This run uses the IHP SG13G2 PDK with a modified .lib file. The gates' delay, capacitance and power values were changed, so the results differ from those of the original IHP SG13G2. The other PDK files (.lef, .gds, wire RC) are unchanged.

$ cat src/rtl/t05_find_least.sv
// Scans a 256-entry histogram in SRAM and reports the two characters with the
// smallest nonzero counts, their sum, and the number of nonzero entries.
module t05_find_least #(
  parameter int DATA_W = 32
) (
  input  logic              clk,
  input  logic              rst,
  input  logic [3:0]        en_state,
  input  logic [DATA_W-1:0] sram_in,
  input  logic              sram_valid,
  output logic              rd_en,
  output logic [7:0]        hist_addr,
  output logic [7:0]        least1_char,
  output logic [DATA_W-1:0] least1_cnt,
  output logic [7:0]        least2_char,
  output logic [DATA_W-1:0] least2_cnt,
  output logic [DATA_W:0]   sum,
  output logic [8:0]        nonzero,
  output logic              done,
  output logic              busy
);

  typedef enum logic [2:0] {IDLE, REQ, WAIT, CMP, DONE} state_t;

  state_t              state;
  logic [7:0]          addr;
  logic [DATA_W-1:0]   cap_cnt_p0;
  logic                valid1;
  logic                valid2;
  logic                active;

  logic [7:0]          n1_char;
  logic [DATA_W-1:0]   n1_cnt;
  logic                n1_vld;
  logic [7:0]          n2_char;
  logic [DATA_W-1:0]   n2_cnt;
  logic                n2_vld;

  assign active = (en_state == 4'd2);

  // Zero-extended add; an empty slot contributes nothing.
  function automatic logic [DATA_W:0] add_cnt(input logic [DATA_W-1:0] a,
                                               input logic              a_vld,
                                               input logic [DATA_W-1:0] b,
                                               input logic              b_vld);
    logic [DATA_W:0] ea;
    logic [DATA_W:0] eb;
    ea = a_vld ? {1'b0, a} : '0;
    eb = b_vld ? {1'b0, b} : '0;
    return ea + eb;
  endfunction

  // Candidate slot contents if the captured count is merged this cycle.
  always_comb begin
    n1_char = least1_char;
    n1_cnt  = least1_cnt;
    n1_vld  = valid1;
    n2_char = least2_char;
    n2_cnt  = least2_cnt;
    n2_vld  = valid2;
    if (cap_cnt_p0 != '0) begin
      if (!valid1 || (cap_cnt_p0 < least1_cnt)) begin
        n2_char = least1_char;
        n2_cnt  = least1_cnt;
        n2_vld  = valid1;
        n1_char = addr;
        n1_cnt  = cap_cnt_p0;
        n1_vld  = 1'b1;
      end else if (!valid2 || (cap_cnt_p0 < least2_cnt)) begin
        n2_char = addr;
        n2_cnt  = cap_cnt_p0;
        n2_vld  = 1'b1;
      end
    end
  end

  always_ff @(posedge clk) begin
    if (rst) begin
      state       <= IDLE;
      addr        <= '0;
      cap_cnt_p0  <= '0;
      valid1      <= 1'b0;
      valid2      <= 1'b0;
      least1_char <= '0;
      least1_cnt  <= '0;
      least2_char <= '0;
      least2_cnt  <= '0;
      sum         <= '0;
      nonzero     <= '0;
      rd_en       <= 1'b0;
      hist_addr   <= '0;
      done        <= 1'b0;
      busy        <= 1'b0;
    end else begin
      rd_en <= 1'b0;
      done  <= 1'b0;
      case (state)
        IDLE: begin
          if (active) begin
            state       <= REQ;
            addr        <= '0;
            cap_cnt_p0  <= '0;
            valid1      <= 1'b0;
            valid2      <= 1'b0;
            least1_char <= '0;
            least1_cnt  <= '0;
            least2_char <= '0;
            least2_cnt  <= '0;
            sum         <= '0;
            nonzero     <= '0;
            rd_en       <= 1'b1;
            hist_addr   <= '0;
            busy        <= 1'b1;
          end
        end
        REQ: begin
          if (!active) begin
            state <= IDLE;
            busy  <= 1'b0;
          end else begin
            state <= WAIT;
          end
        end
        WAIT: begin
          if (!active) begin
            state <= IDLE;
            busy  <= 1'b0;
          end else if (sram_valid) begin
            cap_cnt_p0 <= sram_in;
            state      <= CMP;
          end
        end
        // ---- merge stage: captured count folded into the two slots ----
        CMP: begin
          if (!active) begin
            state <= IDLE;
            busy  <= 1'b0;
          end else begin
            least1_char <= n1_char;
            least1_cnt  <= n1_cnt;
            valid1      <= n1_vld;
            least2_char <= n2_char;
            least2_cnt  <= n2_cnt;
            valid2      <= n2_vld;
            sum         <= add_cnt(n1_cnt, n1_vld, n2_cnt, n2_vld);
            if (cap_cnt_p0 != '0) begin
              nonzero <= nonzero + 9'd1;
            end
            if (addr == 8'hFF) begin
              state <= DONE;
              done  <= 1'b1;
            end else begin
              addr      <= addr + 8'd1;
              hist_addr <= addr + 8'd1;
              rd_en     <= 1'b1;
              state     <= REQ;
            end
          end
        end
        DONE: begin
          state <= IDLE;
          busy  <= 1'b0;
        end
        default: begin
          state <= IDLE;
          busy  <= 1'b0;
        end
      endcase
    end
  end

endmodule

$ cat config.mk
export PLATFORM = ihp-sg13g2
export DESIGN_NAME = t05_find_least
export DESIGN_NICKNAME = d
export VERILOG_FILES = /design/src/rtl/t05_find_least.sv
export SDC_FILE = /design/constraint.sdc
export NUM_CORES = 1
export LEC_CHECK = 0
export BUFFER_PORTS_ARGS = -buffer_cell sg13g2_buf_2
export CAP_MARGIN = 10
export CORE_MARGIN = 20
export CORE_UTILIZATION = 60
export DETAILED_ROUTE_END_ITERATION = 6
export LIB_FILES = /design/modified/sg13g2_stdcell_typ_1p20V_25C.lib
export PLACE_DENSITY = 0.95
export SYNTH_ARGS = -nofsm -noshare
export SYNTH_HDL_FRONTEND = slang
export SYNTH_SLANG_ARGS = --single-unit
$ cat constraint.sdc
create_clock -name clk -period 6 [get_ports clk]
set_input_delay 0.6 -clock clk [delete_from_list [all_inputs] [get_ports clk]]
set_output_delay 0.6 -clock clk [all_outputs]
set_load 0.05 [all_outputs]
$ cat ihp-sg13g2_excerpts/config.mk
# From ihp-sg13g2/config.mk (excerpt)
# A value set with ?= is a default, which the design's own settings replace.
export DONT_USE_CELLS += \
sg13g2_lgcp_1 \
sg13g2_sighold \
sg13g2_slgcp_1 \
sg13g2_dfrbp_2
export IO_PLACER_V ?= Metal2
export IO_PLACER_H ?= Metal3
export CORE_MARGIN ?= 17.5
export PLACE_DENSITY ?= 0.65
export MIN_ROUTING_LAYER    ?= Metal2
export MAX_ROUTING_LAYER    ?= Metal5
$ cat ihp-sg13g2_excerpts/tech.lef
# From ihp-sg13g2/lef/sg13g2_tech.lef (excerpt)
LAYER Metal1
  TYPE ROUTING ;
  DIRECTION HORIZONTAL ;
  PITCH 0.42 ;
  WIDTH 0.16 ;
END Metal1
LAYER Metal2
  TYPE ROUTING ;
  DIRECTION VERTICAL ;
  PITCH 0.48 ;
  WIDTH 0.20 ;
END Metal2
LAYER Metal3
  TYPE ROUTING ;
  DIRECTION HORIZONTAL ;
  PITCH 0.42 ;
  WIDTH 0.20 ;
END Metal3
LAYER Metal4
  TYPE ROUTING ;
  DIRECTION VERTICAL ;
  PITCH 0.48 ;
  WIDTH 0.20 ;
END Metal4
LAYER Metal5
  TYPE ROUTING ;
  DIRECTION HORIZONTAL ;
  PITCH 0.42 ;
  WIDTH 0.20 ;
END Metal5
# From ihp-sg13g2/lef/sg13g2_stdcell.lef (excerpt)
SITE CoreSite
  CLASS CORE ;
  SIZE 0.48 BY 3.78 ;
END CoreSite
$ cat ihp-sg13g2_excerpts/setRC.tcl
# From ihp-sg13g2/setRC.tcl (excerpt)
# kohm/um and pF/um, for estimates until the routed wires are extracted.
set_layer_rc -layer Metal2 -resistance 2.53519E-03 -capacitance 1.69121E-04
set_layer_rc -layer Metal3 -resistance 1.54329E-03 -capacitance 1.82832E-04
set_layer_rc -layer Metal4 -resistance 6.31424E-04 -capacitance 1.66454E-04
set_layer_rc -layer Metal5 -resistance 6.84051E-04 -capacitance 8.57431E-05
set_wire_rc -signal -resistance 2.07259E-03 -capacitance 1.73072E-04
set_wire_rc -clock -resistance 2.48603E-03 -capacitance 1.44812E-04
$ cat ihp-sg13g2_excerpts/modified/cells.lib
/* modified .lib (not the original values) */
/* An excerpt, not the whole library; the values are the modified ones that the flow read. It holds,
   for a selection of cell families, the type with the most total area after synthesis (run 1). It
   also covers part of the worst setup path after synthesis (run 1). Some of that path's arcs have
   their delay table, with only the index points near the path's slews and loads. The other tables
   are samples, cut to their first index points. Everything else is left out. */
/* /design/modified/sg13g2_stdcell_typ_1p20V_25C.lib (modified) */
library (sg13g2_stdcell_typ_1p20V_25C) {
  delay_model : table_lookup;
  capacitive_load_unit (1,pf);
  leakage_power_unit : "1pW";
  time_unit : "1ns";
  voltage_unit : "1V";
  input_threshold_pct_fall : 50;
  input_threshold_pct_rise : 50;
  nom_voltage : 1.2;
  output_threshold_pct_fall : 50;
  output_threshold_pct_rise : 50;
  slew_lower_threshold_pct_fall : 20;
  slew_lower_threshold_pct_rise : 20;
  slew_upper_threshold_pct_fall : 80;
  slew_upper_threshold_pct_rise : 80;
  power_lut_template (POWER_7x7ds1) {
    variable_1 : input_transition_time;
    variable_2 : total_output_net_capacitance;
  }
  lu_table_template (TIMING_DELAY_7x7ds1) {
    variable_1 : input_net_transition;
    variable_2 : total_output_net_capacitance;
  }
  power_lut_template (passive_POWER_7x1ds1) {
    variable_1 : input_transition_time;
  }
  cell (sg13g2_a21oi_2) {
    area : 14.5152;
    pin (Y) {
      direction : "output";
      function : "!((A1*A2)+B1)";
      timing () {
        related_pin : "A1";
        timing_sense : negative_unate;
        timing_type : combinational;
        cell_rise (TIMING_DELAY_7x7ds1) {
          index_1 ("0.0186, 0.0966");
          index_2 ("0.001, 0.0468");
          values ( \
            "0.0401278, 0.167809", \
            "0.06326, 0.198239" \
          );
        }
      }
    }
    pin (A1) {
      direction : "input";
      capacitance : 0.00848704;
    }
    pin (A2) {
      direction : "input";
      capacitance : 0.00887721;
    }
    pin (B1) {
      direction : "input";
      capacitance : 0.00823456;
    }
  }
  cell (sg13g2_a22oi_1) {
    area : 10.8486;
    cell_leakage_power : 130.533;
    pin (Y) {
      direction : "output";
      function : "!((A1*A2)+(B1*B2))";
      internal_power () {
        related_pin : "B2";
        rise_power (POWER_7x7ds1) {
          index_1 ("0.0186, 0.0966, 0.174");
          index_2 ("0.001, 0.0234, 0.039");
          values ( \
            "0.00208456, 0.0022814, 0.0022719", \
            "0.00187124, 0.00209925, 0.00214792", \
            "0.00191345, 0.00208361, 0.00207674" \
          );
        }
      }
    }
    pin (A1) {
      direction : "input";
      capacitance : 0.00453127;
    }
    pin (A2) {
      direction : "input";
      capacitance : 0.00451971;
    }
    pin (B1) {
      direction : "input";
      capacitance : 0.00443529;
    }
    pin (B2) {
      direction : "input";
      capacitance : 0.00440247;
    }
  }
  cell (sg13g2_and2_1) {
    area : 9.072;
    cell_leakage_power : 127.977;
    pin (X) {
      direction : "output";
      function : "(A*B)";
      timing () {
        related_pin : "A";
        timing_sense : positive_unate;
        timing_type : combinational;
        cell_rise (TIMING_DELAY_7x7ds1) {
          index_1 ("0.0186, 0.0966, 0.174");
          index_2 ("0.001, 0.0234, 0.039");
          values ( \
            "0.0669605, 0.136433, 0.180573", \
            "0.0994721, 0.169927, 0.213991", \
            "0.120807, 0.192097, 0.236388" \
          );
        }
      }
    }
    pin (A) {
      direction : "input";
      capacitance : 0.00348331;
    }
    pin (B) {
      direction : "input";
      capacitance : 0.00347448;
    }
  }
  cell (sg13g2_buf_1) {
    area : 7.2576;
    cell_leakage_power : 54.0553;
    pin (X) {
      direction : "output";
      function : "A";
    }
    pin (A) {
      direction : "input";
      capacitance : 0.0028066;
    }
  }
  cell (sg13g2_buf_4) {
    area : 14.5152;
    pin (X) {
      direction : "output";
      function : "A";
      timing () {
        related_pin : "A";
        timing_sense : positive_unate;
        timing_type : combinational;
        cell_fall (TIMING_DELAY_7x7ds1) {
          index_1 ("0.0186, 0.0966");
          index_2 ("0.001, 0.0936, 0.156");
          values ( \
            "0.086798, 0.176038, 0.225262", \
            "0.138785, 0.229426, 0.278869" \
          );
        }
      }
    }
    pin (A) {
      direction : "input";
      capacitance : 0.00459067;
    }
  }
  cell (sg13g2_dfrbpq_1) {
    area : 48.9888;
    cell_leakage_power : 500.306;
    pin (Q) {
      direction : "output";
      function : "IQ";
      timing () {
        related_pin : "CLK";
        timing_sense : non_unate;
        timing_type : rising_edge;
        cell_rise (TIMING_DELAY_7x7ds1) {
          index_1 ("0.0186, 0.0966");
          index_2 ("0.0234, 0.039, 0.0648");
          values ( \
            "0.203832, 0.243682, 0.309803", \
            "0.238926, 0.278883, 0.344674" \
          );
        }
      }
    }
    pin (CLK) {
      direction : "input";
      capacitance : 0.00265889;
      internal_power () {
        rise_power (passive_POWER_7x1ds1) {
          index_1 ("0.0186, 0.0966");
          values ( \
            "0.0113782, 0.0109803" \
          );
        }
      }
    }
    pin (D) {
      direction : "input";
      capacitance : 0.00136284;
    }
    pin (RESET_B) {
      direction : "input";
      capacitance : 0.00488319;
    }
    ff (IQ,IQN) {
      clear : "RESET_B'";
      clocked_on : "CLK";
      next_state : "D";
    }
  }
  cell (sg13g2_inv_1) {
    area : 5.4432;
    cell_leakage_power : 48.5125;
    pin (Y) {
      direction : "output";
      function : "!(A)";
      timing () {
        related_pin : "A";
        timing_sense : negative_unate;
        timing_type : combinational;
        cell_rise (TIMING_DELAY_7x7ds1) {
          index_1 ("0.0186, 0.0966, 0.174");
          index_2 ("0.001, 0.0234, 0.039");
          values ( \
            "0.0326979, 0.134986, 0.203738", \
            "0.0633351, 0.202533, 0.274024", \
            "0.0786403, 0.256038, 0.335867" \
          );
        }
      }
    }
    pin (A) {
      direction : "input";
      capacitance : 0.00338359;
    }
  }
  cell (sg13g2_mux2_1) {
    area : 18.144;
    cell_leakage_power : 147.803;
    pin (X) {
      direction : "output";
      function : "(!S*A0)+(S*A1)";
      timing () {
        related_pin : "A0";
        timing_sense : positive_unate;
        timing_type : combinational;
        cell_rise (TIMING_DELAY_7x7ds1) {
          index_1 ("0.0186, 0.0966, 0.174");
          index_2 ("0.001, 0.0234");
          values ( \
            "0.0917597, 0.173782", \
            "0.133007, 0.215416", \
            "0.161076, 0.244522" \
          );
        }
      }
    }
    pin (A0) {
      direction : "input";
      capacitance : 0.00286397;
    }
    pin (A1) {
      direction : "input";
      capacitance : 0.00297115;
    }
    pin (S) {
      direction : "input";
      capacitance : 0.00520182;
    }
  }
  cell (sg13g2_nand2_1) {
    area : 7.2576;
    cell_leakage_power : 69.8712;
    pin (Y) {
      direction : "output";
      function : "!(A*B)";
    }
    pin (A) {
      direction : "input";
      capacitance : 0.00337654;
    }
    pin (B) {
      direction : "input";
      capacitance : 0.0034844;
    }
  }
  cell (sg13g2_nand4_1) {
    area : 10.8864;
    pin (Y) {
      direction : "output";
      function : "!(A*B*C*D)";
      timing () {
        related_pin : "C";
        timing_sense : negative_unate;
        timing_type : combinational;
        cell_fall (TIMING_DELAY_7x7ds1) {
          index_1 ("0.0186, 0.0966");
          index_2 ("0.001, 0.0234, 0.039");
          values ( \
            "0.0981952, 0.318821, 0.47073", \
            "0.130002, 0.356006, 0.508432" \
          );
        }
      }
    }
    pin (A) {
      direction : "input";
      capacitance : 0.00335911;
    }
    pin (B) {
      direction : "input";
      capacitance : 0.0035221;
    }
    pin (C) {
      direction : "input";
      capacitance : 0.00354401;
    }
    pin (D) {
      direction : "input";
      capacitance : 0.00350923;
    }
  }
  cell (sg13g2_nor2_1) {
    area : 7.2576;
    cell_leakage_power : 77.1189;
    pin (Y) {
      direction : "output";
      function : "!(A+B)";
      timing () {
        related_pin : "A";
        timing_sense : negative_unate;
        timing_type : combinational;
        cell_rise (TIMING_DELAY_7x7ds1) {
          index_1 ("0.0186, 0.0966");
          index_2 ("0.001, 0.0234");
          values ( \
            "0.0532738, 0.219605", \
            "0.0833255, 0.259131" \
          );
        }
      }
      internal_power () {
        related_pin : "B";
        rise_power (POWER_7x7ds1) {
          index_1 ("0.0186, 0.0966");
          index_2 ("0.001, 0.0234");
          values ( \
            "0.0025335, 0.00300736", \
            "0.00243888, 0.00272008" \
          );
        }
      }
    }
    pin (A) {
      direction : "input";
      capacitance : 0.00437858;
    }
    pin (B) {
      direction : "input";
      capacitance : 0.00420345;
    }
  }
  cell (sg13g2_o21ai_1) {
    area : 9.072;
    cell_leakage_power : 100.046;
    pin (Y) {
      direction : "output";
      function : "!((A1+A2)*B1)";
      timing () {
        related_pin : "A2";
        timing_sense : negative_unate;
        timing_type : combinational;
        cell_fall (TIMING_DELAY_7x7ds1) {
          index_1 ("0.0966, 0.174, 0.3294");
          index_2 ("0.001, 0.0234");
          values ( \
            "0.0613143, 0.165366", \
            "0.0737659, 0.193699", \
            "0.0884958, 0.239325" \
          );
        }
      }
    }
    pin (A1) {
      direction : "input";
      capacitance : 0.00323669;
    }
    pin (A2) {
      direction : "input";
      capacitance : 0.00320698;
    }
    pin (B1) {
      direction : "input";
      capacitance : 0.00308124;
    }
  }
  cell (sg13g2_or2_1) {
    area : 9.072;
    cell_leakage_power : 102.257;
    pin (X) {
      direction : "output";
      function : "(A+B)";
    }
    pin (A) {
      direction : "input";
      capacitance : 0.00266625;
    }
    pin (B) {
      direction : "input";
      capacitance : 0.00248089;
    }
  }
  cell (sg13g2_or3_2) {
    area : 14.5152;
    pin (X) {
      direction : "output";
      function : "(A+B+C)";
      timing () {
        related_pin : "A";
        timing_sense : positive_unate;
        timing_type : combinational;
        cell_fall (TIMING_DELAY_7x7ds1) {
          index_1 ("0.0966, 0.174");
          index_2 ("0.001, 0.0468, 0.078");
          values ( \
            "0.231316, 0.339972, 0.388665", \
            "0.255503, 0.364557, 0.413305" \
          );
        }
      }
    }
    pin (A) {
      direction : "input";
      capacitance : 0.00279255;
    }
    pin (B) {
      direction : "input";
      capacitance : 0.00272326;
    }
    pin (C) {
      direction : "input";
      capacitance : 0.00258845;
    }
  }
  cell (sg13g2_tiehi) {
    area : 7.2576;
    cell_leakage_power : 29.6137;
    pin (L_HI) {
      direction : "output";
      function : "1";
    }
  }
  cell (sg13g2_xnor2_1) {
    area : 14.5152;
    cell_leakage_power : 146.075;
    pin (Y) {
      direction : "output";
      function : "!(A^B)";
    }
    pin (A) {
      direction : "input";
      capacitance : 0.00719589;
    }
    pin (B) {
      direction : "input";
      capacitance : 0.00651304;
    }
  }
  cell (sg13g2_xor2_1) {
    area : 14.5152;
    pin (X) {
      direction : "output";
      function : "(A^B)";
      timing () {
        related_pin : "A";
        timing_sense : non_unate;
        timing_type : combinational;
        cell_fall (TIMING_DELAY_7x7ds1) {
          index_1 ("0.174, 0.3294");
          index_2 ("0.001, 0.0234");
          values ( \
            "0.0867885, 0.196149", \
            "0.111671, 0.246284" \
          );
        }
      }
    }
    pin (A) {
      direction : "input";
      capacitance : 0.00735395;
    }
    pin (B) {
      direction : "input";
      capacitance : 0.00657358;
    }
  }
}
The following results are with the modified .lib, not the original.
* The excerpt's cells in the synthesized netlist (run 1)
Cells by type:
- dfrbpq_1 | count 170, area 8328.1 µm²
- a22oi_1 | count 161, area 1746.6 µm²
- nor2_1 | count 183, area 1328.1 µm²
- nand2_1 | count 165, area 1197.5 µm²
- o21ai_1 | count 113, area 1025.1 µm²
- xnor2_1 | count 54, area 783.8 µm²
- buf_1 | count 91, area 660.4 µm²
- xor2_1 | count 35, area 508.0 µm²
- buf_4 | count 31, area 450.0 µm²
- inv_1 | count 64, area 348.4 µm²
- and2_1 | count 28, area 254.0 µm²
- nand4_1 | count 19, area 206.8 µm²
- mux2_1 | count 8, area 145.2 µm²
- or2_1 | count 11, area 99.8 µm²
- a21oi_2 | count 3, area 43.5 µm²
- or3_2 | count 1, area 14.5 µm²
- tiehi | count 1, area 7.3 µm²
- other types (21) | count 494, area 5223.7 µm²
- total | count 1632, area 22370.9 µm²

* Cell delays on the worst setup path before layout (run 1)
Ideal clock, no wire load.
Start of the path: path kind register -> register, launch clock arrival 0.0000 ns
Arc by arc:
- dfrbpq_1 | arc CLK->Q, edges rise->rise, input slew 0.0000 ns, output load 0.0528 pF, arc delay 0.2708 ns, output arrival 0.2708 ns
- buf_1 | arc A->X, edges rise->rise, input slew 0.2034 ns, output load 0.0334 pF, arc delay 0.2847 ns, output arrival 0.5555 ns
- xor2_1 | arc A->X, edges rise->fall, input slew 0.2016 ns, output load 0.0041 pF, arc delay 0.1070 ns, output arrival 0.6624 ns
- a21oi_1 | arc B1->Y, edges fall->rise, input slew 0.0621 ns, output load 0.0037 pF, arc delay 0.0714 ns, output arrival 0.7338 ns
- nand4_1 | arc C->Y, edges rise->fall, input slew 0.0605 ns, output load 0.0027 pF, arc delay 0.1318 ns, output arrival 0.8656 ns
- or4_1 | arc B->X, edges fall->fall, input slew 0.0920 ns, output load 0.0032 pF, arc delay 0.2554 ns, output arrival 1.1210 ns
- o21ai_1 | arc A1->Y, edges fall->rise, input slew 0.0510 ns, output load 0.0132 pF, arc delay 0.1615 ns, output arrival 1.2825 ns
- a21o_1 | arc A2->X, edges rise->rise, input slew 0.1645 ns, output load 0.0033 pF, arc delay 0.1378 ns, output arrival 1.4203 ns
- buf_2 | arc A->X, edges rise->rise, input slew 0.0305 ns, output load 0.0350 pF, arc delay 0.1584 ns, output arrival 1.5788 ns
- o21ai_1 | arc A2->Y, edges rise->fall, input slew 0.1130 ns, output load 0.0044 pF, arc delay 0.0802 ns, output arrival 1.6590 ns
- buf_4 | arc A->X, edges fall->fall, input slew 0.0555 ns, output load 0.0196 pF, arc delay 0.1294 ns, output arrival 1.7884 ns
- buf_4 | arc A->X, edges fall->fall, input slew 0.0432 ns, output load 0.0420 pF, arc delay 0.1429 ns, output arrival 1.9313 ns
- [... 4 more ...]
- nand2b_1 | arc B->Y, edges fall->rise, input slew 0.0912 ns, output load 0.0033 pF, arc delay 0.0730 ns, output arrival 2.6971 ns
- o21ai_1 | arc A1->Y, edges rise->fall, input slew 0.0531 ns, output load 0.0061 pF, arc delay 0.0789 ns, output arrival 2.7760 ns
- o21ai_1 | arc A2->Y, edges fall->rise, input slew 0.0570 ns, output load 0.0159 pF, arc delay 0.1761 ns, output arrival 2.9521 ns
- a221oi_1 | arc A2->Y, edges rise->fall, input slew 0.1879 ns, output load 0.0112 pF, arc delay 0.1578 ns, output arrival 3.1099 ns
- or3_2 | arc A->X, edges fall->fall, input slew 0.1297 ns, output load 0.0104 pF, arc delay 0.2641 ns, output arrival 3.3740 ns
- buf_8 | arc A->X, edges fall->fall, input slew 0.0630 ns, output load 0.0286 pF, arc delay 0.1306 ns, output arrival 3.5046 ns
- a21oi_2 | arc A1->Y, edges fall->rise, input slew 0.0385 ns, output load 0.0115 pF, arc delay 0.0757 ns, output arrival 3.5804 ns
- a221oi_1 | arc B1->Y, edges rise->fall, input slew 0.0781 ns, output load 0.0103 pF, arc delay 0.1058 ns, output arrival 3.6862 ns
- o21ai_1 | arc A1->Y, edges fall->rise, input slew 0.1149 ns, output load 0.0048 pF, arc delay 0.1247 ns, output arrival 3.8108 ns
- buf_4 | arc A->X, edges rise->rise, input slew 0.0892 ns, output load 0.0274 pF, arc delay 0.1813 ns, output arrival 3.9922 ns
- nand4_1 | arc B->Y, edges rise->fall, input slew 0.0647 ns, output load 0.0034 pF, arc delay 0.1314 ns, output arrival 4.1235 ns
- nand3_1 | arc B->Y, edges fall->rise, input slew 0.1044 ns, output load 0.0014 pF, arc delay 0.0742 ns, output arrival 4.1978 ns
End of the path: arrival time 4.1978 ns, required time 5.8846 ns, setup slack 1.6868 ns

The following results are with the modified .lib, not the original.
==> flow_metrics.env, run 1 <==
export IMPL_power_density_nw_per_um2=113
export IMPL_fillers=1685
export IMPL_clock_root_buffer="buf_8"
export IMPL_routedWlPerCell_microns=28.8
export IMPL_grt_pass1_vias=12700
export IMPL_ctsHoldBuffers=0
export IMPL_slew_headroom_pct=68.4
export IMPL_crit_arrival_ps=6110
export IMPL_ys_seq_elements=170
export IMPL_vias=13600
export IMPL_dpl_worst_slack_ps=285
export IMPL_numPortBuffers=171
export IMPL_violations="fanout limit"
export IMPL_syn2layout_area_growth_pct=16.5
export IMPL_r2r_setup_slack_ps=350
export IMPL_crit_start="cap_cnt_p0[31]"
export IMPL_fin_setup_tns_ps=0
export IMPL_htree_levels=5
export IMPL_viasPerCell=6.74
export IMPL_antenna_cells=0
export IMPL_worstMarginPinSlew_ps=793
export IMPL_setup_slack_ps=354
export IMPL_path_class="register to register"
export IMPL_final_cells=2013
export IMPL_min_period_ps=5650
export IMPL_cp_max_fo=8
export IMPL_die_width_microns=233
export IMPL_syn_area_per_cell_sq_um=13.7
export IMPL_metal4_usage_pct=1.16
export IMPL_track_usage_pct=13.8
export IMPL_hpwl_mm=45.9
export IMPL_core_sq_um=36500
export IMPL_fmax_mhz=177
export IMPL_vdd_ir_drop_max_mv=4.56
export IMPL_ioPinCount=172
export IMPL_status="complete, but fails checks"
export IMPL_route_detailed_drc=0
export IMPL_drive_gt1_share_pct=12.0
export IMPL_crit_path_end_kind="register"
export IMPL_yosys_warnings=1
export IMPL_dp_cells=1951
export IMPL_use_metal3_pct=21.9
export IMPL_place_congestion=0.580
export IMPL_hold_violations=0
export IMPL_slew_violations=0
export IMPL_firstDrtPassIters=5
export IMPL_antenna_found_initial=0
export IMPL_synth_distinct_cells=38
export IMPL_mostFrequentLayoutCells="nor2_1 (183), buf_2 (178), dfrbpq_1 (170), tiehi (170), nand2_1 (165)"
export IMPL_num_rows=50
export IMPL_finalCritPeriodShare_pct=94.1
export IMPL_cts_made_buffers=49
export IMPL_setup_viol=0
export IMPL_die_area_sq_um=54300
export IMPL_hp_class="input port to register"
export IMPL_syn_instance_count=1632
export IMPL_cts_tree="built"
export IMPL_leakagePower_nw=503
export IMPL_cts_sinks=170
export IMPL_drtAntennaViolNets=0
export IMPL_grt_max_degree=17
export IMPL_seq_area_sq_um=8330
export IMPL_synth_seq_area_share_pct=37.2
export IMPL_final_common_cell="nor2_1"
export IMPL_drtIter0Drc=1367
export IMPL_overflow=0
export IMPL_die_y_microns=233
export IMPL_r2r_start="cap_cnt_p0[31]"
export IMPL_clk_path_buf_depth=3
export IMPL_drt_total_wl_mm=58.0
export IMPL_startpoint_type="register"
export IMPL_rsz0062_at_grt="false"
export IMPL_clock_skew_ps=22.7
export IMPL_clk_latency_ps=610
export IMPL_cp_endpoint="sum[29]"
export IMPL_r2r_cells=24
export IMPL_path_clk_slew_ps=40
export IMPL_fin_nets=2044
export IMPL_grt_use_metal2_pct=33.4
export IMPL_multi_input_area_sq_um=11900
export IMPL_critical_path_required_ps=6460
export IMPL_taps=0
export IMPL_cts_repair_resized=0
export IMPL_regToRegEndpoint="sum[29]"
export IMPL_start_util_pct=61.4
export IMPL_post_cts_repair_setup_buffers=0
export IMPL_drv_fanout=1
export IMPL_syn_cell_area_sq_um=22400
export IMPL_maxCapViolCount=0
export IMPL_grt_pass1_wl_mm=88.4
export IMPL_top_usage_layer="Metal2"
## worst min path at each step
stage                               from        endpoint  cells past startpoint
final                        sram_in[27]  cap_cnt_p0[27]                      3
after floorplan            cap_cnt_p0[0]   cap_cnt_p0[0]                      3
after CTS                    sram_in[19]  cap_cnt_p0[19]                      3
after global routing         sram_in[19]  cap_cnt_p0[19]                      3
after detailed placement  least2_char[2]  least2_char[2]                      2
after global placement     cap_cnt_p0[1]   cap_cnt_p0[1]                      2
## flip-flops by register name (all words and copies together), names as in the netlist, 3 cells and up
register	cells
least2_char	8
least1_cnt	32
nonzero	9
sum	33
cap_cnt_p0	32
addr	8
least2_cnt	32
state	3
least1_char	8
## power by group
| group | internal (W) | switching, W |
|---|---|---|
| Combinational | 0.0000123 | 0.0000424 |
| Clock | 0.000893 | 0.000412 |
| Sequential | 0.00158 | 0.000000498 |
## synth_stat cells
library cell  number  area share (%)
nor2_1           183             5.9
dfrbpq_1         170              37
nand2_1          165             5.4
a22oi_1          161             7.8
a21oi_1          127             5.2
o21ai_1          113             4.6
buf_1             91             3.0
nand3_1           77             3.1
inv_1             64             1.6
xnor2_1           54             3.5
nand2b_1          51             2.1
nor2b_1           48             1.9
xor2_1            35             2.3
buf_4             31             2.0
a221oi_1          29             1.9
and2_1            28             1.1
buf_2             28             1.1
nor3_1            27             1.1
a21o_1            26             1.5
nor4_1            26             1.3
nand4_1           19            0.92
buf_8             12             1.3
or2_1             11            0.45
and3_1             9            0.51
and4_1             8            0.52
mux2_1             8            0.65
nand3b_1           7            0.40
or3_1              4            0.23
a21oi_2            3            0.19
nor3_2             3            0.22
nor4_2             3            0.29
or4_1              3            0.19
buf_16             2            0.41
nor2_2             2           0.097
inv_2              1           0.032
or2_2              1           0.049
or3_2              1           0.065
tiehi              1           0.032
## cells by family after synthesis
group,synth area share [%]
multiplexers,0.649
other,0.0324
AND/OR/NAND/NOR,25.9
XOR/XNOR,5.77
AO/OA/AOI/OAI,21.1
flip-flops,37.2
buffers and inverters,9.36
## layout make-up
class	instances	share of cell area (%)
Clock buffer	59	6.05
Inverter	65	1.36
Multi-Input combinational cell	1232	45.8
Sequential cell	170	31.9
Tie cell	170	4.73
Timing Repair Buffer	317	10.1
## stage by stage
stage | total power [W] | cell area, sq um | hold WS (ps) | util [%]
after global routing | 0.00300 | 26100 | 154 | 71.5
after detailed placement | 0.00165 | 24500 | 296 | 67.1
after global placement | 0.00165 | 24500 | 284 | 67.1
final | 0.00294 | 26100 | 216 | 71.5
after CTS | 0.00294 | 26000 | 152 | 71.4
after floorplan | 0.00163 | 23600 | 388 | -
## worst max-delay path: stages, from the launching register on
cell	delay, ps
dfrbpq_1	250
buf_2	230
xor2_1	110
nor4_2	270
and4_1	220
nand3_1	120
and2_1	170
buf_1	210
and2_1	190
a221oi_1	510
buf_1	440
a22oi_1	170
and2_1	160
xor2_1	190
and4_1	250
nand3b_1	230
a21oi_2	150
o21ai_1	170
a221oi_1	250
or3_2	260
a21oi_2	100
a221oi_1	250
o21ai_1	330
xnor2_1	160
o21ai_1	130
## metal layers
layer	wire [microns]	vias up
Metal5	363	-
Metal3	25700	1033
Metal4	6060	47
Metal1	-	6406
Metal2	25800	6088
(Power assumes the default switching activity.)
==> inputs of run 2 (changes only) <==
--- a/config.mk
+++ b/config.mk
@@ -6,9 +6,10 @@
 export NUM_CORES = 1
 export LEC_CHECK = 0
 export BUFFER_PORTS_ARGS = -buffer_cell sg13g2_buf_2
-export CAP_MARGIN = 10
+export CAP_MARGIN = 25
 export CORE_MARGIN = 20
 export CORE_UTILIZATION = 60
+export CTS_BUF_LIST = sg13g2_buf_16
 export DETAILED_ROUTE_END_ITERATION = 6
 export LIB_FILES = /design/modified/sg13g2_stdcell_typ_1p20V_25C.lib
 export PLACE_DENSITY = 0.95
==> constraint.sdc (replaced) <==
create_clock -name clk -period 6.2 [get_ports clk]
set_input_delay 0.62 -clock clk [delete_from_list [all_inputs] [get_ports clk]]
set_output_delay 0.62 -clock clk [all_outputs]
set_load 0.05 [all_outputs]
The following results are with the modified .lib, not the original.
==> run 2 against run 1 <==
  * The flow still finishes with violations (fanout limit)
  * Largest cell class unchanged
  * Sequential power decreased by 3%
  * Via count increased by 0.63%
  * Die area unchanged
  * Non-clock buffer count decreased by 3
  * Sequential cell count unchanged
  * Fmax decreased by 3.0%
  * Power increased by 13%
  * Hold slack improved by 86 ps
  * Cell area increased by 2.5%
  * Routed wire length increased by 2.6%
  * Register-to-register slack improved by 20 ps
  * Critical path type unchanged
  * Combinational power decreased by 3%
==> flow_metrics.env, run 2 (same netlist as run 1, synthesis figures left out) <==
export IMPL_fmax_mhz=172
export IMPL_taps=0
export IMPL_finalCritPeriodShare_pct=93.9
export IMPL_maxCapViolCount=0
export IMPL_setup_viol=0
export IMPL_drt_total_wl_mm=59.5
export IMPL_dp_cells=1951
export IMPL_core_sq_um=36500
export IMPL_cpPeakStageDelay_ps=460
export IMPL_start_util_pct=61.4
export IMPL_track_usage_pct=14.1
export IMPL_hp_class="register to register"
export IMPL_crit_family="compound AO/OA/AOI/OAI gates"
export IMPL_cp_max_fo=8
export IMPL_crit_path_end_kind="register"
export IMPL_final_util_pct=73.3
export IMPL_fin_nets=2041
export IMPL_grt_pass1_vias=13000
export IMPL_cts_made_buffers=49
export IMPL_crit_chain="buf_1 > nor2b_1 > nor3_1 > and3_1 > nand3_1 > and2_1 > buf_1 > nand2_1 > o21ai_1 > buf_1 > a22oi_1 > a221oi_1 > nor4_1 > nor3_2 > nand3b_1 > a21oi_2 > o21ai_1 > a221oi_1 > or3_2 > a21oi_2 > a221oi_1 > o21ai_1 > nand4_1 > nand3_1"
export IMPL_num_rows=50
export IMPL_cts_sinks=170
export IMPL_worst_path_stages=24
export IMPL_numPortBuffers=171
export IMPL_fin_setup_tns_ps=0
export IMPL_violations="fanout limit"
export IMPL_startpoint_type="register"
export IMPL_die_width_microns=233
export IMPL_mostFrequentLayoutCells="nor2_1 (183), buf_2 (172), dfrbpq_1 (170), tiehi (170), nand2_1 (165)"
export IMPL_clk_path_buf_depth=3
export IMPL_antenna_found_initial=0
export IMPL_grt_pass1_wl_mm=90.3
export IMPL_overflow=0
export IMPL_largest_reg_flops=33
export IMPL_min_period_ps=5820
export IMPL_vias=13700
export IMPL_slew_headroom_pct=69.4
export IMPL_status="complete, but fails checks"
export IMPL_r2r_start="cap_cnt_p0[24]"
export IMPL_grt_max_degree=17
export IMPL_cts_tree="built"
export IMPL_routedWlPerCell_microns=29.6
export IMPL_drtAntennaViolNets=0
export IMPL_hpwl_mm=45.7
export IMPL_slew_violations=0
export IMPL_path_clk_slew_ps=30
export IMPL_r2r_cells=24
export IMPL_leakagePower_nw=494
export IMPL_r2r_setup_slack_ps=380
export IMPL_path_class="register to register"
export IMPL_die_area_sq_um=54300
export IMPL_critical_path_required_ps=6530
export IMPL_die_y_microns=233
export IMPL_regMostFlops="sum"
export IMPL_place_congestion=0.599
export IMPL_clock_skew_ps=14.5
export IMPL_ctsHoldBuffers=0
export IMPL_cp_endpoint="sum[30]"
export IMPL_htree_levels=5
export IMPL_ioPinCount=172
export IMPL_crit_arrival_ps=6160
export IMPL_post_cts_repair_setup_buffers=0
export IMPL_final_cells=2010
export IMPL_firstDrtPassIters=7
export IMPL_viasPerCell=6.80
export IMPL_power_density_nw_per_um2=124
export IMPL_syn2layout_area_growth_pct=19.5
export IMPL_cp_slowest_cell="o21ai_1"
export IMPL_final_common_cell="nor2_1"
export IMPL_regToRegEndpoint="sum[30]"
export IMPL_drv_fanout=1
export IMPL_rsz0062_at_grt="false"
export IMPL_clock_root_buffer="buf_16"
export IMPL_cts_repair_resized=0
export IMPL_worstMarginPinSlew_ps=768
export IMPL_drtIter0Drc=1385
export IMPL_vdd_ir_drop_max_mv=3.12
export IMPL_route_detailed_drc=0
export IMPL_antenna_cells=0
export IMPL_hold_violations=0
export IMPL_path_buf_inv=3
export IMPL_drive_gt1_share_pct=11.7
export IMPL_clk_latency_ps=470
export IMPL_crit_start="cap_cnt_p0[24]"
==> run 2: power breakdown <==
part	switching (W)	total (W)	internal, W
Combinational	0.0000415	0.0000535	0.0000118
Clock	0.000480	0.00173	0.00125
Sequential	0.000000510	0.00153	0.00153
==> run 2: metrics by stage <==
step | instance area, sq um | setup WS (ps) | hold slack [ps] | power, W
finish | 26700 | 377 | 302 | 0.00332
CTS | 26700 | 596 | 298 | 0.00332
global placement | 24500 | 806 | 275 | 0.00159
detailed placement | 24500 | 664 | 290 | 0.00159
floorplan | 23600 | 1890 | 388 | 0.00158
global route | 26700 | 61.1 | 303 | 0.00338
==> run 2: routing by layer <==
layer	wire [microns]	vias up	track usage (%)	part of all wire, %
Metal5	530	-	0	0.89
Metal4	7010	46	1.64	12
Metal3	25800	1068	22.4	43
Metal2	26200	6150	34.0	44
Metal1	-	6395	-	-
==> run 2: cell type report <==
| type | instances | area [sq um] |
|---|---|---|
| multi-input combinational | 1232 | 11900 |
| fill | 1627 | 9740 |
| sequential | 170 | 8330 |
| timing repair buffer | 314 | 2590 |
| clock buffer | 49 | 2220 |
| tie | 170 | 1230 |
| inverter | 65 | 356 |
| clock inverter | 10 | 54.4 |
==> run 2: how the worst min path moves through the flow <==
stage,startpoint,endpoint,slack [ps],depth (start not counted)
after CTS,least2_char[1],least2_char[1],300,2
after detailed placement,least2_char[1],least2_char[1],290,2
final,least2_char[1],least2_char[1],300,2
after floorplan,cap_cnt_p0[0],cap_cnt_p0[0],390,3
after global routing,sram_in[12],cap_cnt_p0[12],300,3
after global placement,sum[16],sum[16],280,2
==> run 2: worst reg2reg max path, stage by stage, from the launching register on <==
cell,delay (ps)
dfrbpq_1,220
buf_1,300
nor2b_1,270
nor3_1,120
and3_1,120
nand3_1,80
and2_1,180
buf_1,250
nand2_1,280
o21ai_1,460
buf_1,430
a22oi_1,240
a221oi_1,370
nor4_1,240
nor3_2,210
nand3b_1,190
a21oi_2,120
o21ai_1,160
a221oi_1,250
or3_2,260
a21oi_2,100
a221oi_1,250
o21ai_1,310
nand4_1,170
nand3_1,120
==> inputs of run 3 (changes only) <==
--- a/config.mk
+++ b/config.mk
@@ -5,14 +5,14 @@
 export SDC_FILE = /design/constraint.sdc
 export NUM_CORES = 1
 export LEC_CHECK = 0
-export BUFFER_PORTS_ARGS = -buffer_cell sg13g2_buf_2
 export CAP_MARGIN = 25
 export CORE_MARGIN = 20
 export CORE_UTILIZATION = 60
 export CTS_BUF_LIST = sg13g2_buf_16
 export DETAILED_ROUTE_END_ITERATION = 6
+export DONT_BUFFER_PORTS = 1
 export LIB_FILES = /design/modified/sg13g2_stdcell_typ_1p20V_25C.lib
-export PLACE_DENSITY = 0.95
+export PLACE_DENSITY = 0.9
 export SYNTH_ARGS = -nofsm -noshare
 export SYNTH_HDL_FRONTEND = slang
 export SYNTH_SLANG_ARGS = --single-unit
The following results are with the modified .lib, not the original.
==> run 3 against run 2 <==
  * The flow still finishes with violations (fanout limit)
  * Critical path type unchanged
  * Global-route usage decreased by 0.61 points
  * Largest power group unchanged
  * Largest cell class unchanged
  * Non-clock buffer count is 194 lower
  * Final cell count down 9.7%
  * Cell area down 6.4%
==> flow_metrics.env, run 3 (same netlist as run 1, synthesis figures left out) <==
export IMPL_setup_viol=0
export IMPL_hpwl_mm=43.4
export IMPL_clk_path_buf_depth=3
export IMPL_die_width_microns=233
export IMPL_slew_violations=0
export IMPL_regToRegEndpoint="sum[30]"
export IMPL_crit_chain="buf_1 > nor2b_1 > nor4_1 > and2_1 > nand4_1 > buf_1 > nand2_1 > o21ai_1 > buf_1 > nand2_1 > nand4_1 > nor3_1 > nor3_1 > a21oi_1 > o21ai_1 > o21ai_1 > a221oi_1 > or3_2 > a21oi_2 > a221oi_1 > o21ai_1 > nand4_1 > nand3_1"
export IMPL_firstDrtPassIters=5
export IMPL_fin_setup_tns_ps=0
export IMPL_path_buf_inv=3
export IMPL_cp_slowest_cell="nor4_1"
export IMPL_largest_reg_flops=33
export IMPL_status="complete, but fails checks"
export IMPL_cts_made_buffers=49
export IMPL_grt_max_degree=150
export IMPL_critical_path_required_ps=6540
export IMPL_grt_pass1_wl_mm=85.8
export IMPL_power_density_nw_per_um2=132
export IMPL_ctsHoldBuffers=0
export IMPL_antenna_found_initial=0
export IMPL_r2r_start="cap_cnt_p0[23]"
export IMPL_crit_path_end_kind="register"
export IMPL_place_congestion=0.570
export IMPL_overflow=0
export IMPL_dr_wl_metal4_mm=6.16
export IMPL_taps=0
export IMPL_cts_tree="built"
export IMPL_clk_latency_ps=460
export IMPL_fmax_mhz=173
export IMPL_antenna_cells=0
export IMPL_maxCapViolCount=0
export IMPL_syn2layout_area_growth_pct=11.8
export IMPL_wl_metal2_mm=25.0
export IMPL_start_util_pct=61.4
export IMPL_whs_ps=225
export IMPL_grt_pass1_vias=12100
export IMPL_cts_sinks=170
export IMPL_track_usage_pct=13.5
export IMPL_drtIter0Drc=1318
export IMPL_setup_slack_ps=422
export IMPL_cpPeakStageDelay_ps=370
export IMPL_startpoint_type="register"
export IMPL_cts_repair_resized=0
export IMPL_vdd_ir_drop_max_mv=7.54
export IMPL_worstMarginPinSlew_ps=793
export IMPL_hold_violations=0
export IMPL_r2r_setup_slack_ps=420
export IMPL_route_metal3_wl_mm=25.5
export IMPL_viasPerCell=7.12
export IMPL_multi_input_area_sq_um=11900
export IMPL_dpl_worst_slack_ps=649
export IMPL_htree_levels=5
export IMPL_final_util_pct=68.6
export IMPL_crit_family="simple AND/OR/NAND/NOR gates"
export IMPL_crit_arrival_ps=6110
export IMPL_total_power_w=0.00331
export IMPL_hp_class="input port to register"
export IMPL_rsz0062_at_grt="false"
export IMPL_seq_area_sq_um=8330
export IMPL_clock_root_buffer="buf_16"
export IMPL_path_common_cell="o21ai_1"
export IMPL_worst_path_stages=23
export IMPL_mostFrequentLayoutCells="nor2_1 (183), dfrbpq_1 (170), tiehi (170)"
export IMPL_drt_total_wl_mm=57.0
export IMPL_path_clk_slew_ps=30
export IMPL_cp_endpoint="sum[30]"
export IMPL_die_area_sq_um=54300
export IMPL_routedWlPerCell_microns=31.4
export IMPL_regMostFlops="sum"
export IMPL_fin_nets=1847
export IMPL_final_common_cell="nor2_1"
export IMPL_core_sq_um=36500
export IMPL_die_y_microns=233
export IMPL_post_cts_repair_setup_buffers=0
export IMPL_drv_fanout=1
export IMPL_numPortBuffers=0
export IMPL_finalCritPeriodShare_pct=93.2
export IMPL_ioPinCount=172
export IMPL_path_class="register to register"
export IMPL_violations="fanout limit"
export IMPL_drive_gt1_share_pct=3.69
export IMPL_slew_headroom_pct=68.4
export IMPL_num_rows=50
export IMPL_route_detailed_drc=0
export IMPL_clock_skew_ps=7.96
export IMPL_fillers=1735
export IMPL_r2r_cells=23
export IMPL_drtAntennaViolNets=0
export IMPL_leakagePower_nw=532
export IMPL_vias=12900
export IMPL_cp_max_fo=8
export IMPL_min_period_ps=5780
export IMPL_crit_start="cap_cnt_p0[23]"
[run 3: changes by cell type in the layout (fill, tap and decap cells not counted), sizes merged]
cell  before  now
buf      363  169
[run 3: cell type report]
cell class | instances | area share, %
Multi-Input combinational cell | 1232 | 47.7
Sequential cell | 170 | 33.3
Clock buffer | 49 | 8.88
Tie cell | 170 | 4.93
Timing Repair Buffer | 120 | 3.53
Inverter | 65 | 1.42
Clock inverter | 10 | 0.218
[run 3: where the power goes]
part	total, W	switching (W)	internal (W)
clock	0.00175	0.000494	0.00125
sequential	0.00153	0.00000148	0.00153
combinational	0.0000284	0.0000254	0.00000279
total	0.00331	0.000521	0.00278
[run 3: worst reg2reg max path: stages, from the launching register on]
cell      delay [ps]
dfrbpq_1         190
buf_1            280
nor2b_1          150
nor4_1           370
and2_1           160
nand4_1          350
buf_1            340
nand2_1          230
o21ai_1          320
buf_1            360
nand2_1          180
nand4_1          310
nor3_1           240
nor3_1           180
a21oi_1          150
o21ai_1          140
o21ai_1          230
a221oi_1         180
or3_2            340
a21oi_2          110
a221oi_1         130
o21ai_1          360
nand4_1          240
nand3_1          110
[run 3: worst min-delay path by stage]
stage,end,cells past startpoint,start,slack (ps)
2_1_floorplan,cap_cnt_p0[0],3,cap_cnt_p0[0],390
3_3_place_gp,cap_cnt_p0[1],2,cap_cnt_p0[1],280
3_5_place_dp,cap_cnt_p0[1],2,cap_cnt_p0[1],300
4_1_cts,least1_char[7],1,rst,220
5_1_grt,least1_char[7],1,rst,230
6_report,least1_char[7],1,rst,220
[run 3: routing by layer]
layer / vias up / share of wire, % / global-route usage, %
Metal1: 6009 / - / -
Metal2: 5929 / 44 / 32.1
Metal3: 945 / 45 / 21.7
Metal4: 40 / 11 / 1.61
Metal5: - / 0.51 / 0
[run 3: metrics by stage]
step,std cells,area (sq um)
after floorplan,1801,23600
after global placement,1757,22700
after detailed placement,1757,22700
after CTS,1816,25000
after global routing,1816,25000
final,1816,25000
